File: config.mk
export PLATFORM = asap7
export DESIGN_NAME = mem_read_scheduler
export DESIGN_NICKNAME = d
export VERILOG_FILES = /design/src/rtl/mem_read_scheduler.sv
export SDC_FILE = /design/constraint.sdc
export NUM_CORES = 1
export LEC_CHECK = 0
export ABC_CLOCK_PERIOD_IN_PS = 369
export BUFFER_PORTS_ARGS = -buffer_cell BUFx4_ASAP7_75t_R
export CAP_MARGIN = 25
export CORE_AREA = 1 1 11.4 11.6
export CORNER = TC
export CTS_BUF_LIST = BUFx8_ASAP7_75t_R BUFx16f_ASAP7_75t_R
export CTS_CLUSTER_DIAMETER = 20
export DETAILED_ROUTE_END_ITERATION = 16
export DIE_AREA = 0 0 12.4 12.6
export PLACE_DENSITY_LB_ADDON = 0.3
export SLEW_MARGIN = 25
export SYNTH_ARGS = -nofsm -noshare
export SYNTH_HDL_FRONTEND = slang
export SYNTH_SLANG_ARGS = --single-unit
File: constraint.sdc
# times in ps, capacitances in fF
create_clock -name clk -period 369 [get_ports clk]
set_input_delay 18.45 -clock clk [delete_from_list [all_inputs] [get_ports clk]]
set_output_delay 18.45 -clock clk [all_outputs]
set_load 1 [all_outputs]
File: src/rtl/mem_read_scheduler.sv
// rtl/mem_read_scheduler.sv - N-master AXI read burst scheduler (optional stats: MEM_SCHED_STATS_EN)
module mem_read_scheduler #(
    parameter int                   N_MASTERS     = 3,
    parameter int                   ADDR_WIDTH    = 26,
    parameter int                   DATA_WIDTH    = 32,
    parameter logic [N_MASTERS-1:0] PREFETCH_MASK = 3'b100,
    parameter int                   AGE_LIMIT     = 8
) (
    input  logic                            clk,
    input  logic                            rst_n,
    input  logic [N_MASTERS-1:0]            m_arvalid,
    input  logic [N_MASTERS*ADDR_WIDTH-1:0] m_araddr,
    input  logic [N_MASTERS*4-1:0]          m_arlen,
    output logic [N_MASTERS-1:0]            m_arready,
    output logic [N_MASTERS-1:0]            m_rvalid,
    output logic                            m_rlast,
    output logic [DATA_WIDTH-1:0]           m_rdata,
    output logic                            ARVALID,
    input  logic                            ARREADY,
    output logic [3:0]                      ARID,
    output logic [3:0]                      ARLEN,
    output logic [ADDR_WIDTH-1:0]           ARADDR,
    input  logic                            RVALID,
    output logic                            RREADY,
    input  logic                            RLAST,
    input  logic [3:0]                      RID,
    input  logic [DATA_WIDTH-1:0]           RDATA,
    output logic [N_MASTERS*16-1:0]         stat_grants,
    output logic [15:0]                     stat_wait
);
    localparam int IW  = $clog2(N_MASTERS);
    localparam int AGW = $clog2(AGE_LIMIT + 1);

    typedef enum logic [1:0] {IDLE, ADDR, DATA} state_t;

    state_t                state;
    logic [IW-1:0]         rr_ptr;
    logic [IW-1:0]         lat_id;
    logic [AGW-1:0]        age [N_MASTERS];
    logic [IW-1:0]         win;
    logic [IW-1:0]         win_next;
    logic                  found;
    int                    best_d;
    int                    d;
    logic [ADDR_WIDTH-1:0] sel_addr;
    logic [3:0]            sel_len;
    logic                  beat_ok;

    // Aged prefetch first, then demand round-robin from rr_ptr, then lowest prefetch.
    always_comb begin
        win      = '0;
        found    = 1'b0;
        best_d   = N_MASTERS;
        d        = 0;
        sel_addr = '0;
        sel_len  = '0;
        for (int i = 0; i < N_MASTERS; i++) begin
            if (!found && m_arvalid[i] && PREFETCH_MASK[i] && age[i] == AGW'(AGE_LIMIT)) begin
                win   = IW'(i);
                found = 1'b1;
            end
        end
        if (!found) begin
            for (int i = 0; i < N_MASTERS; i++) begin
                d = (i + N_MASTERS - int'(rr_ptr)) % N_MASTERS;
                if (m_arvalid[i] && !PREFETCH_MASK[i] && d < best_d) begin
                    best_d = d;
                    win    = IW'(i);
                end
            end
            if (best_d < N_MASTERS) found = 1'b1;
        end
        if (!found) begin
            for (int i = N_MASTERS - 1; i >= 0; i--) begin
                if (m_arvalid[i] && PREFETCH_MASK[i]) win = IW'(i);
            end
        end
        for (int i = 0; i < N_MASTERS; i++) begin
            if (win == IW'(i)) begin
                sel_addr = m_araddr[i*ADDR_WIDTH +: ADDR_WIDTH];
                sel_len  = m_arlen[i*4 +: 4];
            end
        end
        win_next = (int'(win) == N_MASTERS - 1) ? '0 : win + 1'b1;
    end

    assign ARID = 4'(lat_id);

    always_ff @(posedge clk) begin
        if (!rst_n) begin
            state     <= IDLE;
            rr_ptr    <= '0;
            lat_id    <= '0;
            ARVALID   <= 1'b0;
            ARADDR    <= '0;
            ARLEN     <= '0;
            RREADY    <= 1'b0;
            m_arready <= '0;
            for (int i = 0; i < N_MASTERS; i++) age[i] <= '0;
        end else begin
            m_arready <= '0;
            case (state)
                IDLE: begin
                    if (|m_arvalid) begin
                        state   <= ADDR;
                        ARVALID <= 1'b1;
                        ARADDR  <= sel_addr;
                        ARLEN   <= sel_len;
                        lat_id  <= win;
                        if (!PREFETCH_MASK[win]) rr_ptr <= win_next;
                        for (int i = 0; i < N_MASTERS; i++) begin
                            m_arready[i] <= (win == IW'(i));
                            if (PREFETCH_MASK[i]) begin
                                if (win == IW'(i))
                                    age[i] <= '0;
                                else if (m_arvalid[i] && age[i] != AGW'(AGE_LIMIT))
                                    age[i] <= age[i] + 1'b1;
                            end
                        end
                    end
                end
                ADDR: begin
                    if (ARREADY) begin
                        ARVALID <= 1'b0;
                        RREADY  <= 1'b1;
                        state   <= DATA;
                    end
                end
                DATA: begin
                    if (beat_ok && RLAST) begin
                        RREADY <= 1'b0;
                        state  <= IDLE;
                    end
                end
                default: state <= IDLE;
            endcase
        end
    end

    // Beats with a foreign RID are still accepted (RREADY=1) but never reach a master.
    assign beat_ok = (state == DATA) && RVALID && (RID == 4'(lat_id));
    assign m_rdata = beat_ok ? RDATA : '0;
    assign m_rlast = beat_ok && RLAST;

    always_comb begin
        m_rvalid = '0;
        for (int i = 0; i < N_MASTERS; i++) m_rvalid[i] = beat_ok && (lat_id == IW'(i));
    end

`ifdef MEM_SCHED_STATS_EN
    logic [15:0] grant_cnt [N_MASTERS];
    logic [15:0] wait_cnt;

    always_ff @(posedge clk) begin
        if (!rst_n) begin
            wait_cnt <= '0;
            for (int i = 0; i < N_MASTERS; i++) grant_cnt[i] <= '0;
        end else begin
            for (int i = 0; i < N_MASTERS; i++) begin
                if (m_arready[i] && grant_cnt[i] != 16'hFFFF) grant_cnt[i] <= grant_cnt[i] + 16'd1;
            end
            if (state != IDLE && |m_arvalid && wait_cnt != 16'hFFFF) wait_cnt <= wait_cnt + 16'd1;
        end
    end

    always_comb begin
        stat_grants = '0;
        for (int i = 0; i < N_MASTERS; i++) stat_grants[i*16 +: 16] = grant_cnt[i];
    end
    assign stat_wait = wait_cnt;
`else
    assign stat_grants = '0;
    assign stat_wait   = '0;
`endif

endmodule

Word-level counts from Yosys, hierarchy flattened

Memory sizes are Yosys's and may differ from the RTL's.
Index checks and enable logic that the tools add are counted.

Register bits after elaboration: 41
Memory bits (writable): 12
Input port bits: 134
Output and inout port bits: 139
Logic and storage cells: 104
Memories kept: 1

Add/subtract/negate cells: 4
Divide/modulo/power cells: 2
$lt $le $gt $ge: 4
Equality and inequality tests: 13
Multiplexer cells: 47
Bitwise gates (word level): 3
Reduce and logical (&&, ||, !) cells: 22

Memories:

| name | depth | width | rd ports | clocked after memory_dff | write ports | line | text |
|---|---|---|---|---|---|---|---|
| age  | 3     | 4     | 1        | 0                        | 3           | 39   | `logic [AGW-1:0] age [N_MASTERS];` |

Operator list:

| kind                  | count |
|---|---|
| $mux 32               | 5 |
| $mux 26               | 3 |
| $lt 32x3->1 const B   | 2 |
| $mod 32x3->32 const B | 2 |
| $lt 32x32->1          | 1 |
| $mux 1                | 20 |
| $mux 2                | 10 |
| $mux 4                | 5 |
| $reduce_and 3->1      | 5 |
| $logic_and 1x1->1     | 10 |
| $eq 2x2->1 const B    | 4 |
| $eq 2x1->1 const B    | 3 |
| $logic_not 2->1       | 3 |
| $ne 2x2->1 const B    | 3 |
| $pmux 2 s3            | 1 |
| $add 4x1->4 const B   | 1 |
| $eq 4x2->1            | 1 |
| $eq 4x4->1 const B    | 1 |
| $ne 4x4->1 const B    | 1 |
| $pmux 1 s2            | 2 |
| $reduce_bool 2->1     | 2 |
| $sub 3x2->4 const A   | 1 |
| $lt 2x3->1 const B    | 1 |
| $reduce_or 3->1       | 1 |
| 6 further kinds       | 7 |

Logic depth before layout (Yosys ltp)

Gate-level depths: netlist of run 1.

Word-level depth: 22
Mapped depth: 7
Mapped depth without buffers: 5

Least setup slack after synthesis of run 1

No wires, ideal clock.

Kind: register to register
Start: mem age[2][0] in the netlist's numbering
End: reg ARADDR[9]
Setup time: 18.5 ps
Arrival: 249.4 ps
Data required time: 350.5 ps
Slack: 101.1 ps
Cell stages (with the launch flop): 8
Buffers on the path: 2
Period minus slack after synthesis: 267.9 ps
Path through: DFFHQNx1 -> INVx1 -> OR5x1 -> NAND3x1 -> BUFx6f -> BUFx6f -> AO21x1 -> AO22x2

Cells in the longest elaborated chain, start to end: 13
Elaborated cells between the ends (all ways): 17
Those cells by class: eq/ne: 3; mux: 11; reduce/logical: 2; memory: 1

RTL lines:

| item                  | line | text |
|---|---|---|
| from (decl)           | 39   |  |
| $mem_v2 3x4 *         | --   |  |
| $eq 4x4->1 *          | 58   | `if (!found && m_arvalid[i] && PREFETCH_MASK[i] && age[i] == AGW'(AGE_LIMIT)) begin` |
| $logic_and 1x1->1 *   | 58   |  |
| $mux 2                | 58   |  |
| $mux 2 (2 in series)  | 66   | `if (m_arvalid[i] && !PREFETCH_MASK[i] && d < best_d) begin` |
| $mux 2                | 63   | `if (!found) begin` |
| $mux 2                | 75   | `if (m_arvalid[i] && PREFETCH_MASK[i]) win = IW'(i);` |
| $mux 2 *              | 73   | `if (!found) begin` |
| $logic_not 2->1       | 79   | `if (win == IW'(i)) begin` |
| $mux 26 (2 in series) | 79   |  |
| $mux 26 *             | 79   |  |
| to (signal assigned)  | 107  | `ARADDR <= sel_addr;` |
| to (decl)             | 22   | `output logic [ADDR_WIDTH-1:0] ARADDR,` |

Mark *: on every way between the ends. The rest lies on a longest branch, timed or not.
A chain may end at the register's enable or synchronous reset.

Worst setup path after layout of run 1

Start: reg state[1]
End: out m_rlast

Cells in the longest elaborated chain, start to end: 4

RTL lines:

| item                            | line | text |
|---|---|---|
| from (decl)                     | 36   | `state_t state;` |
| from (signal assigned)          | 91   | `state <= IDLE;` |
| from (signal assigned)          | 105  | `state <= ADDR;` |
| from (signal assigned)          | 126  | `state <= DATA;` |
| $eq 2x2->1                      | 141  | `assign beat_ok = (state == DATA) && RVALID && (RID == 4'(lat_id));` |
| $logic_and 1x1->1 (2 in series) | 141  |  |
| $logic_and 1x1->1               | 143  | `assign m_rlast = beat_ok && RLAST;` |
| to (decl)                       | 16   | `output logic m_rlast,` |

No other way between the ends.

==> impl_metrics.ini, run 1 <==
[power]
pwr-share-seq_pct = 41.0
leakage_nw = 66.9
power.switching_w = 0.000116
power_frac_clock_pct = 21.8
power_frac_comb_pct = 37.2
internal-power_w = 0.000309
sw_frac_of_total_pct = 27.4
vdd_drop_max_v = 0.00301
power_density_nw_per_um2 = 6430

[clocking]
clockBufferDepth = 2
cts_resized = 0
cts_hold_buffers = 0
cts.sinks = 45
htree_levels = 2
cts_inserted_buffers = 5
clk_pin_slew_ps = 16
post-cts-setup-buffers = 0
tritoncts = done
clk_latency_ps = 48
cts-root-buf = BUFx8

[timing]
rsz0062_at_grt = no
tightest_slew_ps = 126
hold_violations = 0
finClkSkew_ps = 2.41
fin_crit_sh_pct = 84.4
fin_ws_ps = 57.6
max_slew_margin_pct = 60.6
fmax_ghz = 3.21
whs_ps = 7.22
setup_tns_ps = 0
period_minus_slack_ps = 311
setup_violations = 0
maxSlewViolCount = 0

[grt]
grt_max_degree = 48
grt_pass1_vias = 4373
grt_use_total_pct = 10.3
globalRouteOverflowTotal = 0
grt_pass1_wl_mm = 2.09

[logic_synthesis]
synthTopCellsByArea = DFFHQNx1, BUFx2, AND2x2, AO32x1, AND4x1
yosysWarnings = 1
yosysSeqAreaShare_pct = 28.8
netlist_instances = 414
syn_avg_cell_area_sq_um = 0.110
yosys.cell_count.top_type = BUFx2
synth_ff_type = DFFHQNx1
ys_types = 28
async_flop_share_pct = 0
yosys.area.top_type = DFFHQNx1
synth_area_sq_um = 45.6
synth_top_area_share_pct = 28.8
ys_ff_latch = 45
ys_top_cells_by_count = BUFx2, INVx1, DFFHQNx1

[final_layout]
design_area_sq_um = 66.2
antennaDiodeCount = 0
fillCellCount = 610
fin_util_pct = 62.2
drive_gt1_share_pct = 51.0
layout.nets = 737
synthToLayoutAreaGrowth_pct = 45.2

[floorplanning]
io_pins = 273
dieHeight_um = 12.6
fp.dieArea_sq_um = 156
die_w_um = 12.4
rows = 38
core_sq_um = 106
start_util_pct = 42.9

[worst_setup_path]
crit_fanout = 18
cpMaxStageDelayCell = DFFHQNx1
start_kind = register
worstPathCellList = INVx1 > AND4x1 > AND3x1 > BUFx3 > NAND2x1 > INVx1 > BUFx4
end_kind = primary output
crit_required_ps = 351
slowest_delay_ps = 69
critPathMostFrequentCell = INVx1
crit_type = register to primary output
crit_arrival_ps = 293

[worst_hold_path]
hold_class = input port to register

[detailed_routing]
drt_pre_antenna_iters = 3
drc = 0
routed_wl_mm = 1.38
vias = 4353
ant_nets = 0
drtIter0Drc = 121
drt-vias-per-instance = 6.42
wire_per_inst_um = 2.04

[placed_design]
dpl.hpwl_mm = 1.12
dpl_cell_area_sq_um = 65.2
place_ws_ps = 66.6
portBuffers = 206
globalplace.congestion = 0.558

[run_status]
status = finished, final reports clean

[job]
drv_cap = 0
-- cell usage in the layout (no fill, tap or decap), drive strengths merged --
master,synthesis,routed
OA21,16,16
AOI21,1,1
AND3,17,17
OR3,2,2
AND5,1,1
XOR2,2,2
DFFHQN,45,45
OA211,1,1
AO221,2,2
AND2,44,44
NOR2,6,6
AO21,33,33
AO32,30,30
NAND3,1,1
TIELO,1,66
OR4,1,1
INV,50,51
AO22,29,29
OR5,1,1
OR2,1,1
BUF,98,220
NAND2,2,2
AND4,30,30
-- registers in the layout, indices dropped and copies added, names as in the netlist --
register and flops:
ARADDR 26, ARLEN 4, ARVALID 1, RREADY 1
age 4, lat_id 2, m_arready 3, rr_ptr 2
state 2
-- routing by layer --
layer	track usage [%]	routed length, um	vias up
M3	18.2	582	375
M2	20.0	444	2095
M4	5.96	194	187
M1	-	-	1696
M7	0	0	-
M5	7.03	160	0
M6	0	0	0
-- path summary, 6_finish.rpt --
check	end	start	cells after the start	slack, ps
worst max-delay path	m_rlast	state[1]$_SDFFE_PN0P_	7	58
worst min-delay path	state[1]$_SDFFE_PN0P_	RLAST	3	7
worst max register to register	ARADDR[19]$_SDFFE_PN0P_	age[2][0]$_SDFFCE_PN0P_	6	61
worst min register to register	RREADY$_SDFFE_PN0P_	RREADY$_SDFFE_PN0P_	2	76
-- stage by stage --
| stage | instances | total power, W |
|---|---|---|
| 2_1_floorplan | 479 | 0.000281 |
| 4_1_cts | 678 | 0.000427 |
| 5_1_grt | 678 | 0.000439 |
| 6_report | 678 | 0.000426 |
| 3_3_place_gp | 672 | 0.000336 |
| 3_5_place_dp | 672 | 0.000337 |
-- logic make-up after synthesis --
group	Yosys count	share of synthesized area, %
AND/OR/NAND/NOR	106	21.7
buffers and inverters	148	20.9
AO/OA/AOI/OAI	112	27.7
flip-flops	45	28.8
XOR/XNOR	2	0.704
other	1	0.0959
-- area by class of cell --
cell class,count,area [sq um],share of cell area (%)
well taps,76,2.22,3.35
flip-flops and latches,45,13.1,19.8
inverters,50,2.22,3.35
multi-input cells,220,22.9,34.6
tie cells,66,2.89,4.36
repair buffers,215,21.9,33.1
clock buffers,5,0.875,1.32
clock inverters,1,0.0583,0.0881
-- power groups by stage --
| stage | clock [W] | sequential, W | combinational, W |
|---|---|---|---|
| after detailed placement | 0 | 0.000179 | 0.000158 |
| after global placement | 0 | 0.000179 | 0.000157 |
| after global routing | 0.0000971 | 0.000175 | 0.000166 |
| final | 0.0000928 | 0.000175 | 0.000158 |
| after floorplan | 0 | 0.000179 | 0.000103 |
| after CTS | 0.0000935 | 0.000175 | 0.000158 |
-- critical path: cells and delay by family, from the launching register on --
kind	cells	cell delay [ps]
buf+inv	4	94
simple gates	3	79
flops	1	69
Power figures use the tool's default switching activity.
==> run 2: changes to the inputs <==
--- a/config.mk
+++ b/config.mk
@@ -5,7 +5,7 @@
 export SDC_FILE = /design/constraint.sdc
 export NUM_CORES = 1
 export LEC_CHECK = 0
-export ABC_CLOCK_PERIOD_IN_PS = 369
+export ABC_CLOCK_PERIOD_IN_PS = 310
 export BUFFER_PORTS_ARGS = -buffer_cell BUFx4_ASAP7_75t_R
 export CAP_MARGIN = 25
 export CORE_AREA = 1 1 11.4 11.6
==> constraint.sdc (replaced) <==
# times in ps, capacitances in fF
create_clock -name clk -period 310 [get_ports clk]
set_input_delay 15.5 -clock clk [delete_from_list [all_inputs] [get_ports clk]]
set_output_delay 15.5 -clock clk [all_outputs]
set_load 1 [all_outputs]
==> impl_metrics.ini, run 2 (synthesized netlist as in run 1, its figures left out) <==
[run_status]
status = finished, final reports clean

[grt]
grt_use_total_pct = 10.3
grt_max_degree = 48
grt_pass1_vias = 4390
grt_pass1_wl_mm = 2.12
globalRouteOverflowTotal = 0

[timing]
rsz0062_at_grt = no
setup_tns_ps = 0
period_minus_slack_ps = 295
fin_crit_sh_pct = 95.1
hold_violations = 0
setup_violations = 0
max_slew_margin_pct = 70.5
maxSlewViolCount = 0
finClkSkew_ps = 2.41
fmax_ghz = 3.39
tightest_slew_ps = 94.3
whs_ps = 4.71

[floorplanning]
fp.dieArea_sq_um = 156
rows = 38
die_w_um = 12.4
start_util_pct = 42.9
io_pins = 273
core_sq_um = 106
dieHeight_um = 12.6

[final_layout]
antennaDiodeCount = 0
multi_input_area_sq_um = 22.9
largest_register_ffs = 26
reg_top3 = ARADDR: 26 flops, ARLEN: 4 flops, age: 4 flops
fillCellCount = 584
layout.nets = 742
drive_gt1_share_pct = 51.3
mostFrequentLayoutCells = BUFx4, TIELOx1, INVx1
regArea_sq_um = 13.1
mostFrequentLayoutCell = BUFx4
largest_register = ARADDR
synthToLayoutAreaGrowth_pct = 46.5

[placed_design]
dpl.hpwl_mm = 1.14
portBuffers = 206
globalplace.congestion = 0.549

[clocking]
cts-root-buf = BUFx8
htree_levels = 2
post-cts-setup-buffers = 1
clk_latency_ps = 48
cts_hold_buffers = 0
tritoncts = done
clk_pin_slew_ps = 16
cts_inserted_buffers = 5
clockBufferDepth = 2
cts.sinks = 45
cts_resized = 0

[worst_setup_path]
path_delay_family = simple AND/OR/NAND/NOR gates
rrSetupSlack_ps = 15
cpMaxStageDelayCell = DFFHQNx1
start_kind = register
end_kind = register
slowest_delay_ps = 72
worstPathCellList = INVx2 > OR5x1 > BUFx3 > AND3x1 > AND2x4 > AO22x2
crit_fanout = 28
crit_type = register to register
crit_arrival_ps = 339
crit_required_ps = 354
cp_num_buf_inv = 2

[detailed_routing]
m4_length_um = 197
wl_m3_um = 585
vias = 4345
routed_wl_mm = 1.38
drt_pre_antenna_iters = 4
ant_nets = 0
drc = 0
m2Wirelength_um = 452
wire_per_inst_um = 2.01
drt-vias-per-instance = 6.35
drtIter0Drc = 86

[worst_hold_path]
hold_class = input port to register

[power]
leakage_nw = 67.8
power_density_nw_per_um2 = 7760
vdd_drop_max_v = 0.00350

[job]
drv_cap = 0
-- run 2: changes by cell type in the layout (fill, tap and decap cells not counted), sizes merged --
cell | before | now
BUF | 220 | 226
-- run 2: through the flow --
step | setup slack [ps] | instance area [sq um] | instances | util (%) | power [W]
final | 15.2 | 66.8 | 684 | 62.8 | 0.000518
after floorplan | 42.1 | 48.4 | 479 | - | 0.000335
after global placement | 33.1 | 65.6 | 676 | 61.7 | 0.000401
after detailed placement | 27.1 | 65.6 | 676 | 61.7 | 0.000403
after CTS | 17.2 | 66.8 | 684 | 62.8 | 0.000520
after global routing | 7.52 | 66.8 | 684 | 62.8 | 0.000535
-- run 2: final cells by class --
type	count	area share (%)
tie cells	66	4.32
clock inverters	1	0.0655
multi-input cells	220	34.3
inverters	50	3.32
repair buffers	220	33.5
clock buffers	6	1.57
flip-flops and latches	45	19.7
well taps	76	3.32
-- run 2: power by group --
part           internal [W]  switching [W]
sequential         0.000200     0.00000688
clock             0.0000664      0.0000539
combinational      0.000113      0.0000776
total              0.000380       0.000138
-- run 2: layer usage --
layer	share of wire, %	global-route usage, %
M3	42	18.7
M7	0	0
M5	10	6.10
M2	33	21.1
M4	14	5.39
M6	0	0
-- run 2: worst reg2reg max path, stage by stage, from the launching register on --
cell      delay, ps
DFFHQNx1         72
INVx2            15
OR5x1            56
BUFx3            32
AND3x1           30
AND2x4           34
AO22x2           52
-- run 2: path summary, 6_finish.rpt --
| path | from | endpoint | cells past startpoint |
|---|---|---|---|
| setup / recovery | age[2][1]$_SDFFCE_PN0P_ | ARADDR[12]$_SDFFE_PN0P_ | 6 |
| hold / removal | RLAST | state[1]$_SDFFE_PN0P_ | 3 |
| setup reg to reg | age[2][1]$_SDFFCE_PN0P_ | ARADDR[12]$_SDFFE_PN0P_ | 6 |
| hold reg to reg | RREADY$_SDFFE_PN0P_ | RREADY$_SDFFE_PN0P_ | 2 |
==> run 3: changes to the inputs <==
--- a/config.mk
+++ b/config.mk
@@ -15,6 +15,7 @@
 export DETAILED_ROUTE_END_ITERATION = 16
 export DIE_AREA = 0 0 12.4 12.6
 export PLACE_DENSITY_LB_ADDON = 0.3
+export REMOVE_ABC_BUFFERS = 1
 export SLEW_MARGIN = 25
 export SYNTH_ARGS = -nofsm -noshare
 export SYNTH_HDL_FRONTEND = slang
==> impl_metrics.ini, run 3 (synthesized netlist as in run 1, its figures left out) <==
[worst_setup_path]
start_kind = register
end_kind = primary output
crit_required_ps = 295
crit_fanout = 33
crit_arrival_ps = 283
crit_type = register to primary output

[clocking]
cts-root-buf = BUFx8
clk_pin_slew_ps = 17
cts.sinks = 45
tritoncts = done
cts_resized = 0
htree_levels = 2
clk_latency_ps = 48
cts_inserted_buffers = 5
clockBufferDepth = 2

[floorplanning]
dieHeight_um = 12.6
start_util_pct = 42.9
io_pins = 273
fp.dieArea_sq_um = 156
rows = 38
die_w_um = 12.4
core_sq_um = 106

[power]
power_frac_clock_pct = 23.5
sw_frac_of_total_pct = 27.0
internal-power_w = 0.000379
power_frac_comb_pct = 36.8
leakage_nw = 67.6
power_density_nw_per_um2 = 7800
pwr-share-seq_pct = 39.7
vdd_drop_max_v = 0.00317
power.switching_w = 0.000140

[detailed_routing]
drtIter0Drc = 88
drc = 0
drt-vias-per-instance = 6.36
ant_nets = 0
routed_wl_mm = 1.38
vias = 4345
drt_pre_antenna_iters = 3
wire_per_inst_um = 2.02

[placed_design]
place_ws_ps = 17.4
globalplace.congestion = 0.552
dpl_cell_area_sq_um = 65.4
portBuffers = 206
dpl.hpwl_mm = 1.11

[grt]
grt_pass1_wl_mm = 2.08
globalRouteOverflowTotal = 0
grt_use_total_pct = 10.2
grt_pass1_vias = 4321
grt_max_degree = 48

[timing]
fin_ws_ps = 11.5
period_minus_slack_ps = 298
setup_violations = 0
rsz0062_at_grt = no
finClkSkew_ps = 2.52
hold_violations = 0
fin_crit_sh_pct = 96.3
fmax_ghz = 3.35
whs_ps = 3.88
max_slew_margin_pct = 66.8
maxSlewViolCount = 0
tightest_slew_ps = 106

[final_layout]
largest_register_ffs = 26
design_area_sq_um = 66.6
fillCellCount = 563
largest_register = ARADDR
antennaDiodeCount = 0
layout.nets = 741
mostFrequentLayoutCell = BUFx4
synthToLayoutAreaGrowth_pct = 46.1
mostFrequentLayoutCells = BUFx4, TIELOx1, INVx1
reg_top3 = ARADDR: 26 flops, ARLEN: 4 flops, age: 4 flops
drive_gt1_share_pct = 51.2
fin_util_pct = 62.6

[job]
drv_cap = 0

[worst_hold_path]
hold_class = input port to register

[run_status]
status = finished, final reports clean
run 3: changes by cell type in the layout (fill, tap and decap cells not counted), sizes merged:
| cell | previous run | this run |
|---|---|---|
| BUF | 226 | 225 |
run 3: worst paths after layout:
path	start	endpoint	slack, ps	depth (start not counted)
setup / recovery	state[1]$_SDFFE_PN0P_	m_rlast	12	7
hold reg to reg	RREADY$_SDFFE_PN0P_	RREADY$_SDFFE_PN0P_	76	2
hold / removal	RLAST	state[1]$_SDFFE_PN0P_	4	3
setup reg to reg	age[2][2]$_SDFFCE_PN0P_	ARLEN[0]$_SDFFE_PN0P_	12	6
run 3: what timing repair did:
action | in CTS | in global routing
endpoints found under the setup margin | 33 | 0
setup buffers | 1 | 0
hold buffers | 0 | 0
run 3: final cells by class:
class	count	area [sq um]	share of cell area (%)
tie	66	2.89	4.33
multi-input combinational	220	22.9	34.3
clock inverter	1	0.0437	0.0656
sequential	45	13.1	19.7
timing repair buffer	219	22.2	33.3
tap	76	2.22	3.33
clock buffer	6	1.05	1.58
inverter	50	2.22	3.33
run 3: routing by layer:
| metal | GRT usage (%) | vias to the layer above | wire length, um |
|---|---|---|---|
| M1 | - | 1705 | - |
| M2 | 19.6 | 2095 | 441 |
| M3 | 19.0 | 428 | 590 |
| M4 | 7.59 | 115 | 252 |
| M5 | 4.32 | 2 | 91 |
| M6 | 0 | 0 | 0 |
| M7 | 0 | - | 0 |
run 3: power groups by stage:
stage / clock network [W] / registers (W) / logic, W
2_1_floorplan: 0 / 0.000213 / 0.0000957
5_1_grt: 0.000128 / 0.000207 / 0.000200
3_5_place_dp: 0 / 0.000213 / 0.000190
6_report: 0.000122 / 0.000206 / 0.000191
3_3_place_gp: 0 / 0.000213 / 0.000188
4_1_cts: 0.000122 / 0.000207 / 0.000191
run 3: stage by stage:
| stage | std cells | total power (W) | TNS (ps) |
|---|---|---|---|
| 2_1_floorplan | 381 | 0.000308 | -2293 |
| 3_3_place_gp | 675 | 0.000401 | 0 |
| 3_5_place_dp | 675 | 0.000402 | 0 |
| 4_1_cts | 683 | 0.000520 | 0 |
| 5_1_grt | 683 | 0.000536 | 0 |
| 6_report | 683 | 0.000519 | 0 |
run 3: worst max-delay path, stage by stage, from the launching register on:
cell	delay, ps
DFFHQNx1	56
INVx1	20
AND4x1	32
AND3x1	36
BUFx6f	35
NAND2x1	18
INVx1	11
BUFx4	24
